--- src/rtl/clock_divider.sv ---
// rtl/clock_divider.sv - programmable 50%-duty clock divider, ratio 2*(IN+1)
//
// Purpose:
//   Derives a slow, glitch-free clock/strobe OUT_CLK from CLK. Each half-period
//   lasts IN+1 CLK cycles, with IN latched at the start of the half-period.
//   OUT_CLK comes straight from a flop, so it has no combinational path from
//   CLK or IN.
//
// Ports:
//   CLK      in   1      system clock, rising edge
//   RST      in   1      synchronous active-high reset
//   IN       in   DIV_W  divisor select, half-period = IN+1 cycles
//   OUT_CLK  out  1      divided clock, registered
//   TICK     out  1      single-cycle pulse on each OUT_CLK rise
//                        (present only when CLKDIV_TICK_EN is defined)
//
// Build option:
//   CLKDIV_TICK_EN - adds the TICK output and its flop.

module clock_divider #(
  parameter int DIV_W = 4
) (
  input  logic             CLK,
  input  logic             RST,
  input  logic [DIV_W-1:0] IN,
`ifdef CLKDIV_TICK_EN
  output logic             TICK,
`endif
  output logic             OUT_CLK
);

  logic [DIV_W-1:0] cnt;
  logic [DIV_W-1:0] div;
  logic             terminal;

  // cnt counts up from 0 and stops at div, so equality is the only
  // terminal condition needed.
  assign terminal = (cnt == div);

  always_ff @(posedge CLK) begin
    if (RST) begin
      cnt     <= '0;
      OUT_CLK <= 1'b0;
      div     <= IN;
    end else if (terminal) begin
      cnt     <= '0;
      OUT_CLK <= ~OUT_CLK;
      // IN is only sampled here, so a mid-half-period change cannot
      // shorten the half-period already in progress.
      div     <= IN;
    end else begin
      cnt     <= cnt + 1'b1;
    end
  end

`ifdef CLKDIV_TICK_EN
  // Fires on the edge where OUT_CLK goes 0->1.
  always_ff @(posedge CLK) begin
    if (RST) begin
      TICK <= 1'b0;
    end else begin
      TICK <= terminal && !OUT_CLK;
    end
  end
`endif

endmodule

--- config.mk ---
export PLATFORM = ihp-sg13g2
export DESIGN_NAME = clock_divider
export DESIGN_NICKNAME = d
export VERILOG_FILES = /design/src/rtl/clock_divider.sv
export SDC_FILE = /design/constraint.sdc
export NUM_CORES = 1
export LEC_CHECK = 0
export BUFFER_PORTS_ARGS = -buffer_cell sg13g2_buf_2
export CAP_MARGIN = 5
export CORE_AREA = 24 24 87 90
export CTS_CLUSTER_SIZE = 7
export DETAILED_ROUTE_END_ITERATION = 10
export DIE_AREA = 0 0 111 114
export GPL_TIMING_DRIVEN = 0
export RECOVER_POWER = 25
export SETUP_SLACK_MARGIN = 0.02
export SLEW_MARGIN = 20
export SYNTH_ARGS = -nofsm -noshare
export SYNTH_HDL_FRONTEND = slang
export SYNTH_SLANG_ARGS = --single-unit
export TNS_END_PERCENT = 20
--- constraint.sdc ---
create_clock -name CLK -period 2.6 [get_ports CLK]
set_input_delay 0.26 -clock CLK [delete_from_list [all_inputs] [get_ports CLK]]
set_output_delay 0.26 -clock CLK [all_outputs]
set_load 0.02 [all_outputs]
--- ihp-sg13g2_excerpts/config.mk ---
# Some lines of ihp-sg13g2/config.mk
# A value set with ?= is a default, which the design's own settings replace.
export DONT_USE_CELLS += \
sg13g2_lgcp_1 \
sg13g2_sighold \
sg13g2_slgcp_1 \
sg13g2_dfrbp_2
export MIN_ROUTING_LAYER    ?= Metal2
export MAX_ROUTING_LAYER    ?= Metal5
--- ihp-sg13g2_excerpts/tech.lef ---
# Some lines of ihp-sg13g2/lef/sg13g2_tech.lef
LAYER Metal2
  TYPE ROUTING ;
  DIRECTION VERTICAL ;
  PITCH 0.48 ;
  WIDTH 0.20 ;
END Metal2
LAYER Metal3
  TYPE ROUTING ;
  DIRECTION HORIZONTAL ;
  PITCH 0.42 ;
  WIDTH 0.20 ;
END Metal3
LAYER Metal4
  TYPE ROUTING ;
  DIRECTION VERTICAL ;
  PITCH 0.48 ;
  WIDTH 0.20 ;
END Metal4
LAYER Metal5
  TYPE ROUTING ;
  DIRECTION HORIZONTAL ;
  PITCH 0.42 ;
  WIDTH 0.20 ;
END Metal5
# Some lines of ihp-sg13g2/lef/sg13g2_stdcell.lef
SITE CoreSite
  CLASS CORE ;
  SIZE 0.48 BY 3.78 ;
END CoreSite
--- ihp-sg13g2_excerpts/setRC.tcl ---
# Some lines of ihp-sg13g2/setRC.tcl
# kohm/um and pF/um, for estimates until the routed wires are extracted.
set_layer_rc -layer Metal2 -resistance 2.53519E-03 -capacitance 1.69121E-04
set_layer_rc -layer Metal3 -resistance 1.54329E-03 -capacitance 1.82832E-04
set_layer_rc -layer Metal4 -resistance 6.31424E-04 -capacitance 1.66454E-04
set_layer_rc -layer Metal5 -resistance 6.84051E-04 -capacitance 8.57431E-05
set_wire_rc -signal -resistance 2.07259E-03 -capacitance 1.73072E-04
set_wire_rc -clock -resistance 2.48603E-03 -capacitance 1.44812E-04
--- ihp-sg13g2_excerpts/cells.lib ---
/* Parts of the Liberty data used for synthesis and timing (excerpt, values as in the source). It
   holds, for a selection of cell families, the type with the most instances after synthesis of the
   first run. Some cells of the worst setup path after layout of the first run are included. Some of
   that path's arcs have their delay table, in full. Where several tables fit an arc's edges, the
   slowest sets its delay; tables that set no delay on this path are left out. The other tables are
   samples, cut to their first index points. Other cells, attributes and tables are omitted. */
/* ihp-sg13g2/lib/sg13g2_stdcell_typ_1p20V_25C.lib */
library (sg13g2_stdcell_typ_1p20V_25C) {
  delay_model : table_lookup;
  capacitive_load_unit (1,pf);
  leakage_power_unit : "1pW";
  time_unit : "1ns";
  voltage_unit : "1V";
  input_threshold_pct_fall : 50;
  input_threshold_pct_rise : 50;
  nom_temperature : 25;
  nom_voltage : 1.2;
  output_threshold_pct_fall : 50;
  output_threshold_pct_rise : 50;
  slew_lower_threshold_pct_fall : 20;
  slew_lower_threshold_pct_rise : 20;
  slew_upper_threshold_pct_fall : 80;
  slew_upper_threshold_pct_rise : 80;
  operating_conditions (sg13g2_stdcell_typ_1p20V_25C) {
    process : 1;
    temperature : 25;
    voltage : 1.2;
  }
  power_lut_template (POWER_7x7ds1) {
    variable_1 : input_transition_time;
    variable_2 : total_output_net_capacitance;
  }
  lu_table_template (TIMING_DELAY_7x7ds1) {
    variable_1 : input_net_transition;
    variable_2 : total_output_net_capacitance;
  }
  power_lut_template (passive_POWER_7x1ds1) {
    variable_1 : input_transition_time;
  }
  cell (sg13g2_buf_8) {
    area : 23.5872;
    pin (X) {
      direction : "output";
      function : "A";
      timing () {
        related_pin : "A";
        timing_sense : positive_unate;
        timing_type : combinational;
        cell_rise (TIMING_DELAY_7x7ds1) {
          index_1 ("0.0186, 0.0966, 0.174, 0.3294, 0.6408, 1.263, 2.5074");
          index_2 ("0.001, 0.1872, 0.312, 0.5184, 0.864, 1.44, 2.4");
          values ( \
            "0.0558704, 0.128711, 0.172578, 0.244419, 0.365035, 0.565099, 0.898737", \
            "0.0936785, 0.167695, 0.211413, 0.283443, 0.403843, 0.604508, 0.938082", \
            "0.118276, 0.194256, 0.23788, 0.309986, 0.430223, 0.630608, 0.964049", \
            "0.153844, 0.234287, 0.277558, 0.348997, 0.468887, 0.668695, 1.00243", \
            "0.202884, 0.292883, 0.335451, 0.406911, 0.526009, 0.725633, 1.05896", \
            "0.269509, 0.377137, 0.419155, 0.489546, 0.608051, 0.806617, 1.13888", \
            "0.359444, 0.487487, 0.536873, 0.606497, 0.725066, 0.923544, 1.25452" \
          );
        }
      }
    }
    pin (A) {
      direction : "input";
      capacitance : 0.00856578;
    }
  }
  cell (sg13g2_dfrbpq_1) {
    area : 48.9888;
    cell_leakage_power : 510.516;
    pin (Q) {
      direction : "output";
      function : "IQ";
    }
    pin (CLK) {
      direction : "input";
      capacitance : 0.00276968;
      internal_power () {
        rise_power (passive_POWER_7x1ds1) {
          index_1 ("0.0186, 0.0966, 0.174");
          values ( \
            "0.0110468, 0.0106605, 0.0106869" \
          );
        }
      }
    }
    pin (D) {
      direction : "input";
      capacitance : 0.00141962;
    }
    pin (RESET_B) {
      direction : "input";
      capacitance : 0.00508666;
    }
    ff (IQ,IQN) {
      clear : "RESET_B'";
      clocked_on : "CLK";
      next_state : "D";
    }
  }
  cell (sg13g2_nor2_1) {
    area : 7.2576;
    cell_leakage_power : 82.9235;
    pin (Y) {
      direction : "output";
      function : "!(A+B)";
    }
    pin (A) {
      direction : "input";
      capacitance : 0.00304068;
    }
    pin (B) {
      direction : "input";
      capacitance : 0.00291906;
    }
  }
  cell (sg13g2_xor2_1) {
    area : 14.5152;
    cell_leakage_power : 184.817;
    pin (X) {
      direction : "output";
      function : "(A^B)";
      timing () {
        related_pin : "A";
        timing_sense : positive_unate;
        timing_type : combinational;
        when : "!B";
        cell_fall (TIMING_DELAY_7x7ds1) {
          index_1 ("0.0186, 0.0966, 0.174, 0.3294, 0.6408, 1.263, 2.5074");
          index_2 ("0.001, 0.0234, 0.039, 0.0648, 0.108, 0.18, 0.3");
          values ( \
            "0.0876569, 0.14919, 0.184604, 0.242274, 0.338195, 0.498148, 0.764441", \
            "0.116582, 0.179129, 0.214719, 0.272396, 0.368409, 0.528318, 0.794548", \
            "0.136023, 0.200303, 0.236138, 0.293985, 0.390034, 0.549977, 0.81617", \
            "0.163493, 0.231387, 0.267732, 0.325972, 0.422253, 0.582286, 0.848592", \
            "0.200369, 0.275194, 0.312101, 0.370525, 0.467085, 0.627113, 0.893646", \
            "0.24492, 0.331652, 0.371307, 0.431074, 0.527331, 0.686868, 0.953072", \
            "0.297372, 0.403567, 0.447461, 0.510673, 0.610219, 0.771022, 1.03849" \
          );
        }
      }
      internal_power () {
        related_pin : "B";
        rise_power (POWER_7x7ds1) {
          index_1 ("0.0186, 0.0966");
          index_2 ("0.001, 0.0234, 0.039");
          values ( \
            "0.00742155, 0.00698425, 0.00675817", \
            "0.00669373, 0.00663575, 0.00648968" \
          );
        }
      }
    }
    pin (A) {
      direction : "input";
      capacitance : 0.00574527;
    }
    pin (B) {
      direction : "input";
      capacitance : 0.00513561;
    }
  }
}
; The excerpt's cells in the synthesized netlist of the first run
[synth_cell_usage]
columns = lib_cell, count, area_um2
row1 = dfrbpq_1, 9, 440.9
row2 = xor2_1, 6, 87.1
row3 = nor2_1, 5, 36.3
row4 = buf_8, 1, 23.6
row5 = other types (7), 11, 156.0
row6 = total, 32, 743.9

; Worst setup path after layout of the first run, arc by arc
; Extracted parasitics: loads include the wires, and delays are computed at the effective capacitance, not at the whole load.
[layout_path_start]
path_type = register to register
launch_clock_arrival_ns = 0.1584
[layout_arcs]
columns = lib_cell, pins, edges, input_wire_delay_ns, input_slew_ns, fanout, load_pF, cell_delay_ns, t_out_ns
row1 = dfrbpq_1, CLK -> Q, rise -> fall, 0.0000, 0.0558, 4, 0.0214, 0.2218, 0.3803
row2 = xor2_1, A -> X, fall -> fall, 0.0004, 0.0732, 1, 0.0044, 0.1174, 0.4981
row3 = nor4_1, B -> Y, fall -> rise, 0.0000, 0.0530, 2, 0.0094, 0.2221, 0.7202
row4 = or2_1, B -> X, rise -> rise, 0.0001, 0.2104, 1, 0.0093, 0.1400, 0.8603
row5 = buf_8, A -> X, rise -> rise, 0.0000, 0.0516, 8, 0.0456, 0.0890, 0.9494
row6 = mux2_1, S -> X, rise -> fall, 0.0010, 0.0359, 1, 0.0034, 0.1531, 1.1035
[layout_path_end]
arrival_ns = 1.1035
required_time_ns = 2.6480
setup_slack_ns = 1.5444

==> results of run 1 <==
## layer usage
| layer | global-route usage, % | vias up |
|---|---|---|
| Metal1 | - | 136 |
| Metal2 | 3.82 | 97 |
| Metal3 | 2.13 | 0 |
| Metal4 | 0 | 0 |
| Metal5 | 0 | - |
## placed cells by master (no fill, tap or decap), types with 2 or more instances in the layout
| cell type | count |
|---|---|
| sg13g2_dfrbpq_1 | 9 |
| sg13g2_tiehi | 9 |
| sg13g2_buf_2 | 8 |
| sg13g2_xor2_1 | 6 |
| sg13g2_nor2_1 | 5 |
| sg13g2_mux2_1 | 4 |
| sg13g2_xnor2_1 | 2 |
## worst max-delay path: stages (launching register included)
cell and delay [ps]:
sg13g2_dfrbpq_1 220, sg13g2_xor2_1 120, sg13g2_nor4_1 220, sg13g2_or2_1 140
sg13g2_buf_8 90, sg13g2_mux2_1 150
## state kept, by name, indices dropped and copies added, names as in the netlist
name,flops
cnt,4
div,4
OUT_CLK,1
## cell families (layout without fill, tap and decap cells)
kind of cell	count (synthesis)	count (layout)	share of synthesized area, %
multiplexers	4	4	9.76
flip-flops	9	9	59.3
buffers and inverters	1	11	3.17
AND/OR/NAND/NOR	9	9	11.2
other	1	9	0.976
XOR/XNOR	8	8	15.6
## power by group through the flow
stage / Clock, W / Combinational, W / Sequential (W)
after floorplan: 0 / 0.0000313 / 0.000220
after global placement: 0 / 0.0000395 / 0.000221
after detailed placement: 0 / 0.0000401 / 0.000222
after CTS: 0.0000573 / 0.0000405 / 0.000219
after global routing: 0.0000654 / 0.0000420 / 0.000220
final: 0.0000550 / 0.0000374 / 0.000218
## stage by stage
stage	util (%)	cells	total power, W	hold WS (ps)	instance area [um2]
after floorplan	-	40	0.000252	292	802
after global placement	22.5	46	0.000261	313	856
after detailed placement	22.5	46	0.000262	319	856
after CTS	23.4	50	0.000317	220	889
after global routing	23.0	50	0.000328	213	876
final	23.0	50	0.000311	221	876
## area by class of cell
class / count / area [um2] / share of cell area, %
repair buffers: 6 / 52.6 / 6.00
tie cells: 9 / 65.3 / 7.45
flip-flops and latches: 9 / 441 / 50.3
clock buffers: 3 / 27.2 / 3.11
clock inverters: 1 / 5.44 / 0.621
plain buffers: 1 / 23.6 / 2.69
multi-input cells: 21 / 261 / 29.8
## final timing paths
| path | from | endpoint | slack (ps) |
|---|---|---|---|
| setup / recovery | cnt[1]$_SDFF_PP0_ | div[3]$_DFFE_PP_ | 1540 |
| hold reg to reg | OUT_CLK$_SDFFE_PP0P_ | OUT_CLK$_SDFFE_PP0P_ | 330 |
| setup reg to reg | cnt[1]$_SDFF_PP0_ | div[3]$_DFFE_PP_ | 1540 |
| hold / removal | RST | OUT_CLK$_SDFFE_PP0P_ | 220 |
==> flow_metrics.py, run 1 <==
metrics = {
    "power": {
        "clockPowerShare_pct": 17.7,
        "irDropWorstVdd_v": 0.000981,
        "netSwitchingFraction_pct": 17.7,
        "pwr-share-seq_pct": 70.3,
        "total_leakage_power_nw": 185,
        "power_density_mw_per_mm2": 355,
        "power.combinational.fraction_pct": 12.0,
        "cell_internal_pwr_w": 0.000256,
        "sw_pwr_w": 0.0000550,
    },
    "drt": {
        "drt-wirelength-per-cell_um": 20.9,
        "dr.pass1.iters": 2,
        "routed.top_layer": "Metal3",
        "routedLengthmetal2_um": 603,
        "drt_iter0_markers": 10,
        "ant_nets": 0,
        "drt-total-wl_um": 1050,
        "detailroute.wirelength.metal4_um": 0,
        "vias_per_cell": 4.66,
        "dr_total_vias": 233,
        "metal3_length_um": 442,
        "drcViolationCount": 0,
    },
    "setup_path": {
        "arrival_ps": 1100,
        "timing.critical_path.to_type": "register",
        "reg2reg_depth": 5,
        "critical_path_peak_fanout": 8,
        "critical_path_required_ps": 2650,
        "worstSetupStartpointType": "register",
        "critical_path_class": "reg2reg",
    },
    "synth": {
        "ys.warnings.count": 1,
        "synth_most_common_cell": "sg13g2_dfrbpq_1",
        "number_of_register_bits_inferred_by_synthesis": 9,
        "commonest_cells_post_synth": "sg13g2_dfrbpq_1, sg13g2_xor2_1, sg13g2_nor2_1",
        "area_share_of_the_largest_cell_type_after_synthesis_pct": 59.3,
        "netlist.top_cell.by_area": "sg13g2_dfrbpq_1",
        "ys_types": 11,
        "synth.avg_cell_area_um2": 23.2,
        "post_synth_main_area_contributors": "sg13g2_dfrbpq_1, sg13g2_xor2_1, sg13g2_mux2_1",
        "synth-main-ff-cell": "sg13g2_dfrbpq_1",
        "postSynthCellCount": 32,
        "ys_seq_area_share_pct": 59.3,
        "synth_area_um2": 744,
    },
    "hold_path": {
        "worstHoldPathType": "in2reg",
        "number_of_cells_on_the_worst_hold_path": 2,
    },
    "timing": {
        "max_slew_margin_pct": 91.6,
        "final_max_slew_viol_count": 0,
        "fmax_ghz": 0.947,
        "post_route_setup_tns_ps": 0,
        "final-setup-viol-count": 0,
        "fanout_violations": 0,
        "tightestPinTransition_ps": 210,
        "min_period_over_period_pct": 40.6,
        "grt_setup_unrepaired": "no",
        "setup_slack_ps": 1540,
        "final_period_minus_worst_setup_slack_ps": 1060,
        "clock_skew_ps": 0.932,
        "finalHoldViolations": 0,
    },
    "cts": {
        "postCtsSetupRepairBufs": 0,
        "cts_buffer_depth": 2,
        "clkSinkCount": 9,
        "clk_latency_ps": 160,
        "cts_made_buffers": 3,
        "cts.clk_slew.worst_paths_ps": 60,
        "ctsHtreeMaxLevel": 1,
        "root_buffer": "sg13g2_buf_2",
        "tritoncts": "built",
        "post_cts_resized": 0,
        "holdBufCountCts": 0,
    },
    "placed_design": {
        "port-buffer-count": 6,
        "finalWeightedCongestion": 0.483,
        "place_ws_ps": 1610,
    },
    "floorplan": {
        "core_region_area_mm2": 0.00380,
        "die_w_um": 111,
        "die_span_y_um": 114,
        "ioPinCount": 7,
        "tapCellCount": 0,
        "start_util_pct": 19.6,
        "rows": 16,
        "dieArea_mm2": 0.0127,
    },
    "global_routing": {
        "number_of_antenna_violations_at_the_first_check_in_global_routing": 0,
        "largest_net_degree_at_the_start_of_global_routing": 9,
        "grt_pass1_wl_um": 1760,
        "overflow": 0,
        "track_usage_pct": 1.43,
        "number_of_global_route_vias_before_repair": 279,
    },
    "cells_and_area": {
        "antenna_cells_inserted": 0,
        "syn2layout_area_growth_pct": 17.8,
        "fillCellCount": 275,
        "layout.nets": 57,
        "drive_gt1_share_pct": 18.0,
    },
    "run_status": {
        "run_status": "finished clean",
    },
    "job": {
        "timing.max_cap.violations": 0,
    },
}
(Power assumes the default switching activity.)
==> run 2: changes to the inputs <==
==> constraint.sdc (replaced) <==
create_clock -name CLK -period 0.9 [get_ports CLK]
set_input_delay 0.09 -clock CLK [delete_from_list [all_inputs] [get_ports CLK]]
set_output_delay 0.09 -clock CLK [all_outputs]
set_load 0.02 [all_outputs]
==> run 2 against run 1 <==
  * The run now ends with negative setup slack unresolved
  * Flip-flop and latch count did not move
  * Sequential power grew to 2.9 times the previous value
  * Utilization up 2.7 points
  * Clock skew grew 2.8 ps
  * Clock power rose to 2.8 times the previous value
  * Final cell count grew 22%
  * Sequential share of layout area shrank 4.3 points
  * Setup slack got worse by 1600 ps
  * First-iteration DRC count rose by 70%
  * Power rose to 3.0 times the previous value
  * Critical path type unchanged
==> flow_metrics.py, run 2 (synthesis results as in run 1) <==
metrics = {
    "timing": {
        "final-setup-viol-count": 5,
        "finalHoldViolations": 0,
        "tightestPinTransition_ps": 114,
        "min_period_over_period_pct": 103,
        "setup_slack_ps": -30.2,
        "grt_setup_unrepaired": "yes",
        "post_route_setup_tns_ps": -130,
        "fanout_violations": 0,
        "hold-worst-slack_ps": 51.4,
        "clock_skew_ps": 3.72,
        "fmax_ghz": 1.08,
        "final_max_slew_viol_count": 0,
        "final_period_minus_worst_setup_slack_ps": 930,
        "max_slew_margin_pct": 95.4,
    },
    "cts": {
        "clk_latency_ps": 160,
        "ctsHtreeMaxLevel": 1,
        "root_buffer": "sg13g2_buf_2",
        "cts_buffer_depth": 2,
        "clkSinkCount": 9,
        "holdBufCountCts": 0,
        "cts.clk_slew.worst_paths_ps": 60,
        "cts_made_buffers": 3,
        "tritoncts": "built",
    },
    "cells_and_area": {
        "layout.nets": 68,
        "most_common_library_cell_in_the_layout_ignoring_fill_and_taps": "sg13g2_buf_1",
        "reg.largest.list": "cnt x4, div x4, OUT_CLK x1",
        "drive_gt1_share_pct": 26.2,
        "finalInstanceArea_um2": 978,
        "antenna_cells_inserted": 0,
        "fillCellCount": 269,
        "most-common-layout-cells": "sg13g2_buf_1, sg13g2_tiehi, sg13g2_buf_2",
        "final-instance-count-excl-fill": 61,
        "syn2layout_area_growth_pct": 31.5,
    },
    "drt": {
        "drt-total-wl_um": 1090,
        "vias_per_cell": 4.36,
        "drt-wirelength-per-cell_um": 17.8,
        "dr.pass1.iters": 2,
        "routedLengthmetal2_um": 537,
        "dr_total_vias": 266,
        "routed.top_layer": "Metal4",
        "ant_nets": 0,
        "detailroute.wirelength.metal4_um": 7,
        "drt_iter0_markers": 17,
        "metal3_length_um": 541,
        "drcViolationCount": 0,
    },
    "setup_path": {
        "critical_path.max_stage_delay_ps": 200,
        "timing.critical_path.to_type": "register",
        "critical_path_required_ps": 940,
        "critical_path_peak_fanout": 6,
        "worst_path_max_delay_cell": "sg13g2_dfrbpq_2",
        "arrival_ps": 970,
        "path_cells": "xor2_1, nor4_2, or2_1, buf_8, mux2_1",
        "critical_path_class": "reg2reg",
        "worstSetupStartpointType": "register",
    },
    "power": {
        "total_leakage_power_nw": 179,
        "clockPowerShare_pct": 16.5,
        "pwr-share-seq_pct": 67.4,
        "fin_total_pwr_w": 0.000938,
        "irDropWorstVdd_v": 0.00344,
        "power_density_mw_per_mm2": 959,
        "power.combinational.fraction_pct": 16.1,
        "sw_pwr_w": 0.000169,
        "netSwitchingFraction_pct": 18.0,
        "cell_internal_pwr_w": 0.000768,
    },
    "placed_design": {
        "placedCellCount": 46,
        "dpl-instance-area_um2": 860,
        "finalWeightedCongestion": 0.489,
        "port-buffer-count": 6,
    },
    "floorplan": {
        "dieArea_mm2": 0.0127,
        "ioPinCount": 7,
        "die_w_um": 111,
        "core_region_area_mm2": 0.00380,
        "rows": 16,
        "die_span_y_um": 114,
        "start_util_pct": 19.6,
        "tapCellCount": 0,
    },
    "hold_path": {
        "worstHoldPathType": "in2reg",
    },
    "global_routing": {
        "grt_pass1_wl_um": 1780,
        "number_of_global_route_vias_before_repair": 291,
        "number_of_antenna_violations_at_the_first_check_in_global_routing": 0,
        "largest_net_degree_at_the_start_of_global_routing": 7,
        "track_usage_pct": 1.37,
        "overflow": 0,
    },
    "run_status": {
        "run_status": "finished with violations",
        "violated_checks": "negative setup slack",
    },
    "job": {
        "timing.max_cap.violations": 0,
    },
}
-- run 2: layout make-up --
cell class | count | area, um2 | share of cell area (%)
Sequential cell | 9 | 450 | 46.0
Multi-Input combinational cell | 21 | 272 | 27.8
Timing Repair Buffer | 17 | 134 | 13.7
Tie cell | 9 | 65.3 | 6.68
Clock buffer | 3 | 27.2 | 2.78
Buffer | 1 | 23.6 | 2.41
Clock inverter | 1 | 5.44 | 0.557
-- run 2: final timing paths --
| check | cells after the start | slack [ps] | endpoint | start |
|---|---|---|---|---|
| min | 2 | 50 | OUT_CLK$_SDFFE_PP0P_ | RST |
| max reg2reg | 5 | -30 | div[0]$_DFFE_PP_ | cnt[2]$_SDFF_PP0_ |
| min reg2reg | 2 | 330 | OUT_CLK$_SDFFE_PP0P_ | OUT_CLK$_SDFFE_PP0P_ |
| max | 5 | -30 | div[0]$_DFFE_PP_ | cnt[2]$_SDFF_PP0_ |
-- run 2: timing repair --
item / CTS / global route
gates resized for setup: 2 / 2
endpoints found under the setup margin: 4 / 9
cloned: 0 / 0
setup buffers: 5 / 6
pin swaps: 2 / 2
-- run 2: power by group through the flow --
stage / logic, W / registers, W / clock network (W)
detailed placement: 0.000117 / 0.000643 / 0
global route: 0.000171 / 0.000634 / 0.000187
CTS: 0.000134 / 0.000633 / 0.000163
finish: 0.000151 / 0.000632 / 0.000155
global placement: 0.000115 / 0.000641 / 0
floorplan: 0.0000906 / 0.000639 / 0
-- run 2: through the flow --
stage                     setup WS [ps]  util [%]
final                             -30.2      25.7
after global routing              -99.3      25.7
after CTS                         -32.9      24.5
after detailed placement          -71.5      22.6
after global placement            -68.7      22.6
after floorplan                   -21.8         -
-- run 2: worst max-delay path, delay by kind of cell (launching register included) --
| family | cells | cell delay (ps) |
|---|---|---|
| buf+inv | 1 | 80 |
| xor+xnor | 1 | 110 |
| mux | 1 | 150 |
| simple gates | 2 | 280 |
| flops | 1 | 200 |
-- run 2: layer usage --
| metal | vias up | track usage, % |
|---|---|---|
| Metal1 | 159 | - |
| Metal3 | 4 | 2.56 |
| Metal2 | 103 | 2.97 |
| Metal4 | 0 | 0 |
| Metal5 | - | 0 |
==> run 3: changes to the inputs <==
--- a/config.mk
+++ b/config.mk
@@ -12,6 +12,7 @@
 export DETAILED_ROUTE_END_ITERATION = 10
 export DIE_AREA = 0 0 111 114
 export GPL_TIMING_DRIVEN = 0
+export PLACE_DENSITY = 0.38
 export RECOVER_POWER = 25
 export SETUP_SLACK_MARGIN = 0.02
 export SLEW_MARGIN = 20
==> run 3 against run 2 <==
  * The run still ends with negative setup slack unresolved
  * Die area did not move
  * Register-to-register slack worse by 20 ps
  * First-iteration DRC count shrank 29%
  * Design area shrank 0.93%
  * Largest cell class unchanged
==> flow_metrics.py, run 3 (synthesis results as in run 1) <==
metrics = {
    "setup_path": {
        "arrival_ps": 990,
        "critical_path_peak_fanout": 8,
        "path_cells": "xor2_1, nor4_2, or2_1, buf_8, mux2_1",
        "worst_path_max_delay_cell": "sg13g2_dfrbpq_2",
        "critical_path.max_stage_delay_ps": 210,
        "timing.critical_path.to_type": "register",
        "critical_path_required_ps": 950,
        "worstSetupStartpointType": "register",
        "critical_path_class": "reg2reg",
    },
    "floorplan": {
        "die_span_y_um": 114,
        "die_w_um": 111,
        "rows": 16,
        "start_util_pct": 19.6,
        "dieArea_mm2": 0.0127,
        "core_region_area_mm2": 0.00380,
        "ioPinCount": 7,
        "tapCellCount": 0,
    },
    "drt": {
        "dr.pass1.iters": 2,
        "ant_nets": 0,
        "drt-wirelength-per-cell_um": 18.7,
        "drt_iter0_markers": 12,
        "vias_per_cell": 4.38,
        "drt-total-wl_um": 1120,
        "drcViolationCount": 0,
        "dr_total_vias": 263,
    },
    "global_routing": {
        "grt.busiest_layer": "Metal2",
        "grt_pass1_wl_um": 1820,
        "grt_util_metal4_pct": 0,
        "number_of_antenna_violations_at_the_first_check_in_global_routing": 0,
        "grtUsagemetal3_pct": 2.73,
        "number_of_global_route_vias_before_repair": 290,
        "track_usage_pct": 1.49,
        "overflow": 0,
        "largest_net_degree_at_the_start_of_global_routing": 9,
        "fraction_of_metal2_tracks_used_by_global_routing_pct": 3.28,
    },
    "cts": {
        "clkSinkCount": 9,
        "cts_made_buffers": 3,
        "tritoncts": "built",
        "holdBufCountCts": 0,
        "root_buffer": "sg13g2_buf_2",
        "cts.clk_slew.worst_paths_ps": 60,
        "ctsHtreeMaxLevel": 1,
        "clk_latency_ps": 160,
        "cts_buffer_depth": 2,
    },
    "hold_path": {
        "worstHoldPathType": "in2reg",
    },
    "placed_design": {
        "port-buffer-count": 6,
        "placedCellCount": 46,
        "place_ws_ps": -100,
        "finalWeightedCongestion": 0.488,
    },
    "cells_and_area": {
        "antenna_cells_inserted": 0,
        "reg.largest.list": "cnt x4, div x4, OUT_CLK x1",
        "final-instance-count-excl-fill": 60,
        "most_common_library_cell_in_the_layout_ignoring_fill_and_taps": "sg13g2_buf_1",
        "most-common-layout-cells": "sg13g2_buf_1, sg13g2_tiehi, sg13g2_buf_2",
        "drive_gt1_share_pct": 25.0,
        "layout.nets": 67,
        "fillCellCount": 274,
        "syn2layout_area_growth_pct": 30.2,
    },
    "timing": {
        "final_max_slew_viol_count": 0,
        "clock_skew_ps": 2.62,
        "max_slew_margin_pct": 95.2,
        "post_route_setup_tns_ps": -208,
        "min_period_over_period_pct": 105,
        "final_period_minus_worst_setup_slack_ps": 948,
        "final-setup-viol-count": 5,
        "grt_setup_unrepaired": "yes",
        "fanout_violations": 0,
        "fmax_ghz": 1.05,
        "finalHoldViolations": 0,
        "setup_slack_ps": -48.3,
        "tightestPinTransition_ps": 121,
    },
    "run_status": {
        "run_status": "finished with violations",
        "violated_checks": "negative setup slack",
    },
    "power": {
        "power_density_mw_per_mm2": 965,
        "irDropWorstVdd_v": 0.00590,
        "total_leakage_power_nw": 179,
    },
    "job": {
        "timing.max_cap.violations": 0,
    },
}
==> run 3: worst max-delay path: cells and delay by family (launching register included) <==
family	cells	cell delay (ps)
simple gates	2	280
flops	1	210
mux	1	150
xor+xnor	1	110
buf+inv	1	90
==> run 3: layout make-up <==
type | instances | area, um2 | area share, %
Tie cell | 9 | 65.3 | 6.74
Multi-Input combinational cell | 21 | 272 | 28.1
Clock inverter | 1 | 5.44 | 0.562
Sequential cell | 9 | 448 | 46.3
Timing Repair Buffer | 16 | 127 | 13.1
Buffer | 1 | 23.6 | 2.43
Clock buffer | 3 | 27.2 | 2.81
==> run 3: path summary, 6_finish.rpt <==
check / from / endpoint / slack (ps) / cells past startpoint
worst max-delay path: cnt[0]$_SDFF_PP0_ / div[1]$_DFFE_PP_ / -50 / 5
worst min-delay path: RST / OUT_CLK$_SDFFE_PP0P_ / 50 / 2
worst max register to register: cnt[0]$_SDFF_PP0_ / div[1]$_DFFE_PP_ / -50 / 5
worst min register to register: cnt[0]$_SDFF_PP0_ / cnt[0]$_SDFF_PP0_ / 290 / 1
==> run 3: metrics by stage <==
| step | instance area (um2) | hold WS, ps | power [W] | utilization [%] |
|---|---|---|---|---|
| 6_report | 969 | 46.4 | 0.000935 | 25.5 |
| 5_1_grt | 969 | 32.7 | 0.000990 | 25.5 |
| 4_1_cts | 940 | 40.8 | 0.000936 | 24.7 |
| 3_5_place_dp | 860 | 215 | 0.000760 | 22.6 |
| 3_3_place_gp | 860 | 216 | 0.000759 | 22.6 |
| 2_1_floorplan | 806 | 146 | 0.000729 | - |
==> run 3: layer usage <==
metal	wire, um	vias to the layer above	share of wire, %
Metal5	0	-	0
Metal4	0	0	0
Metal3	525	0	47
Metal2	598	107	53
Metal1	-	156	-
==> run 3: repair_timing <==
action	CTS	global route
pin swaps	3	3
gates cloned	0	0
setup buffers	6	5
setup endpoints to repair	8	9
resized for setup	2	1
==> run 3: where the power goes <==
group	total [W]	internal (W)	switching (W)
sequential	0.000632	0.000608	0.0000240
clock	0.000156	0.0000695	0.0000868
combinational	0.000146	0.0000871	0.0000593
total	0.000935	0.000765	0.000170
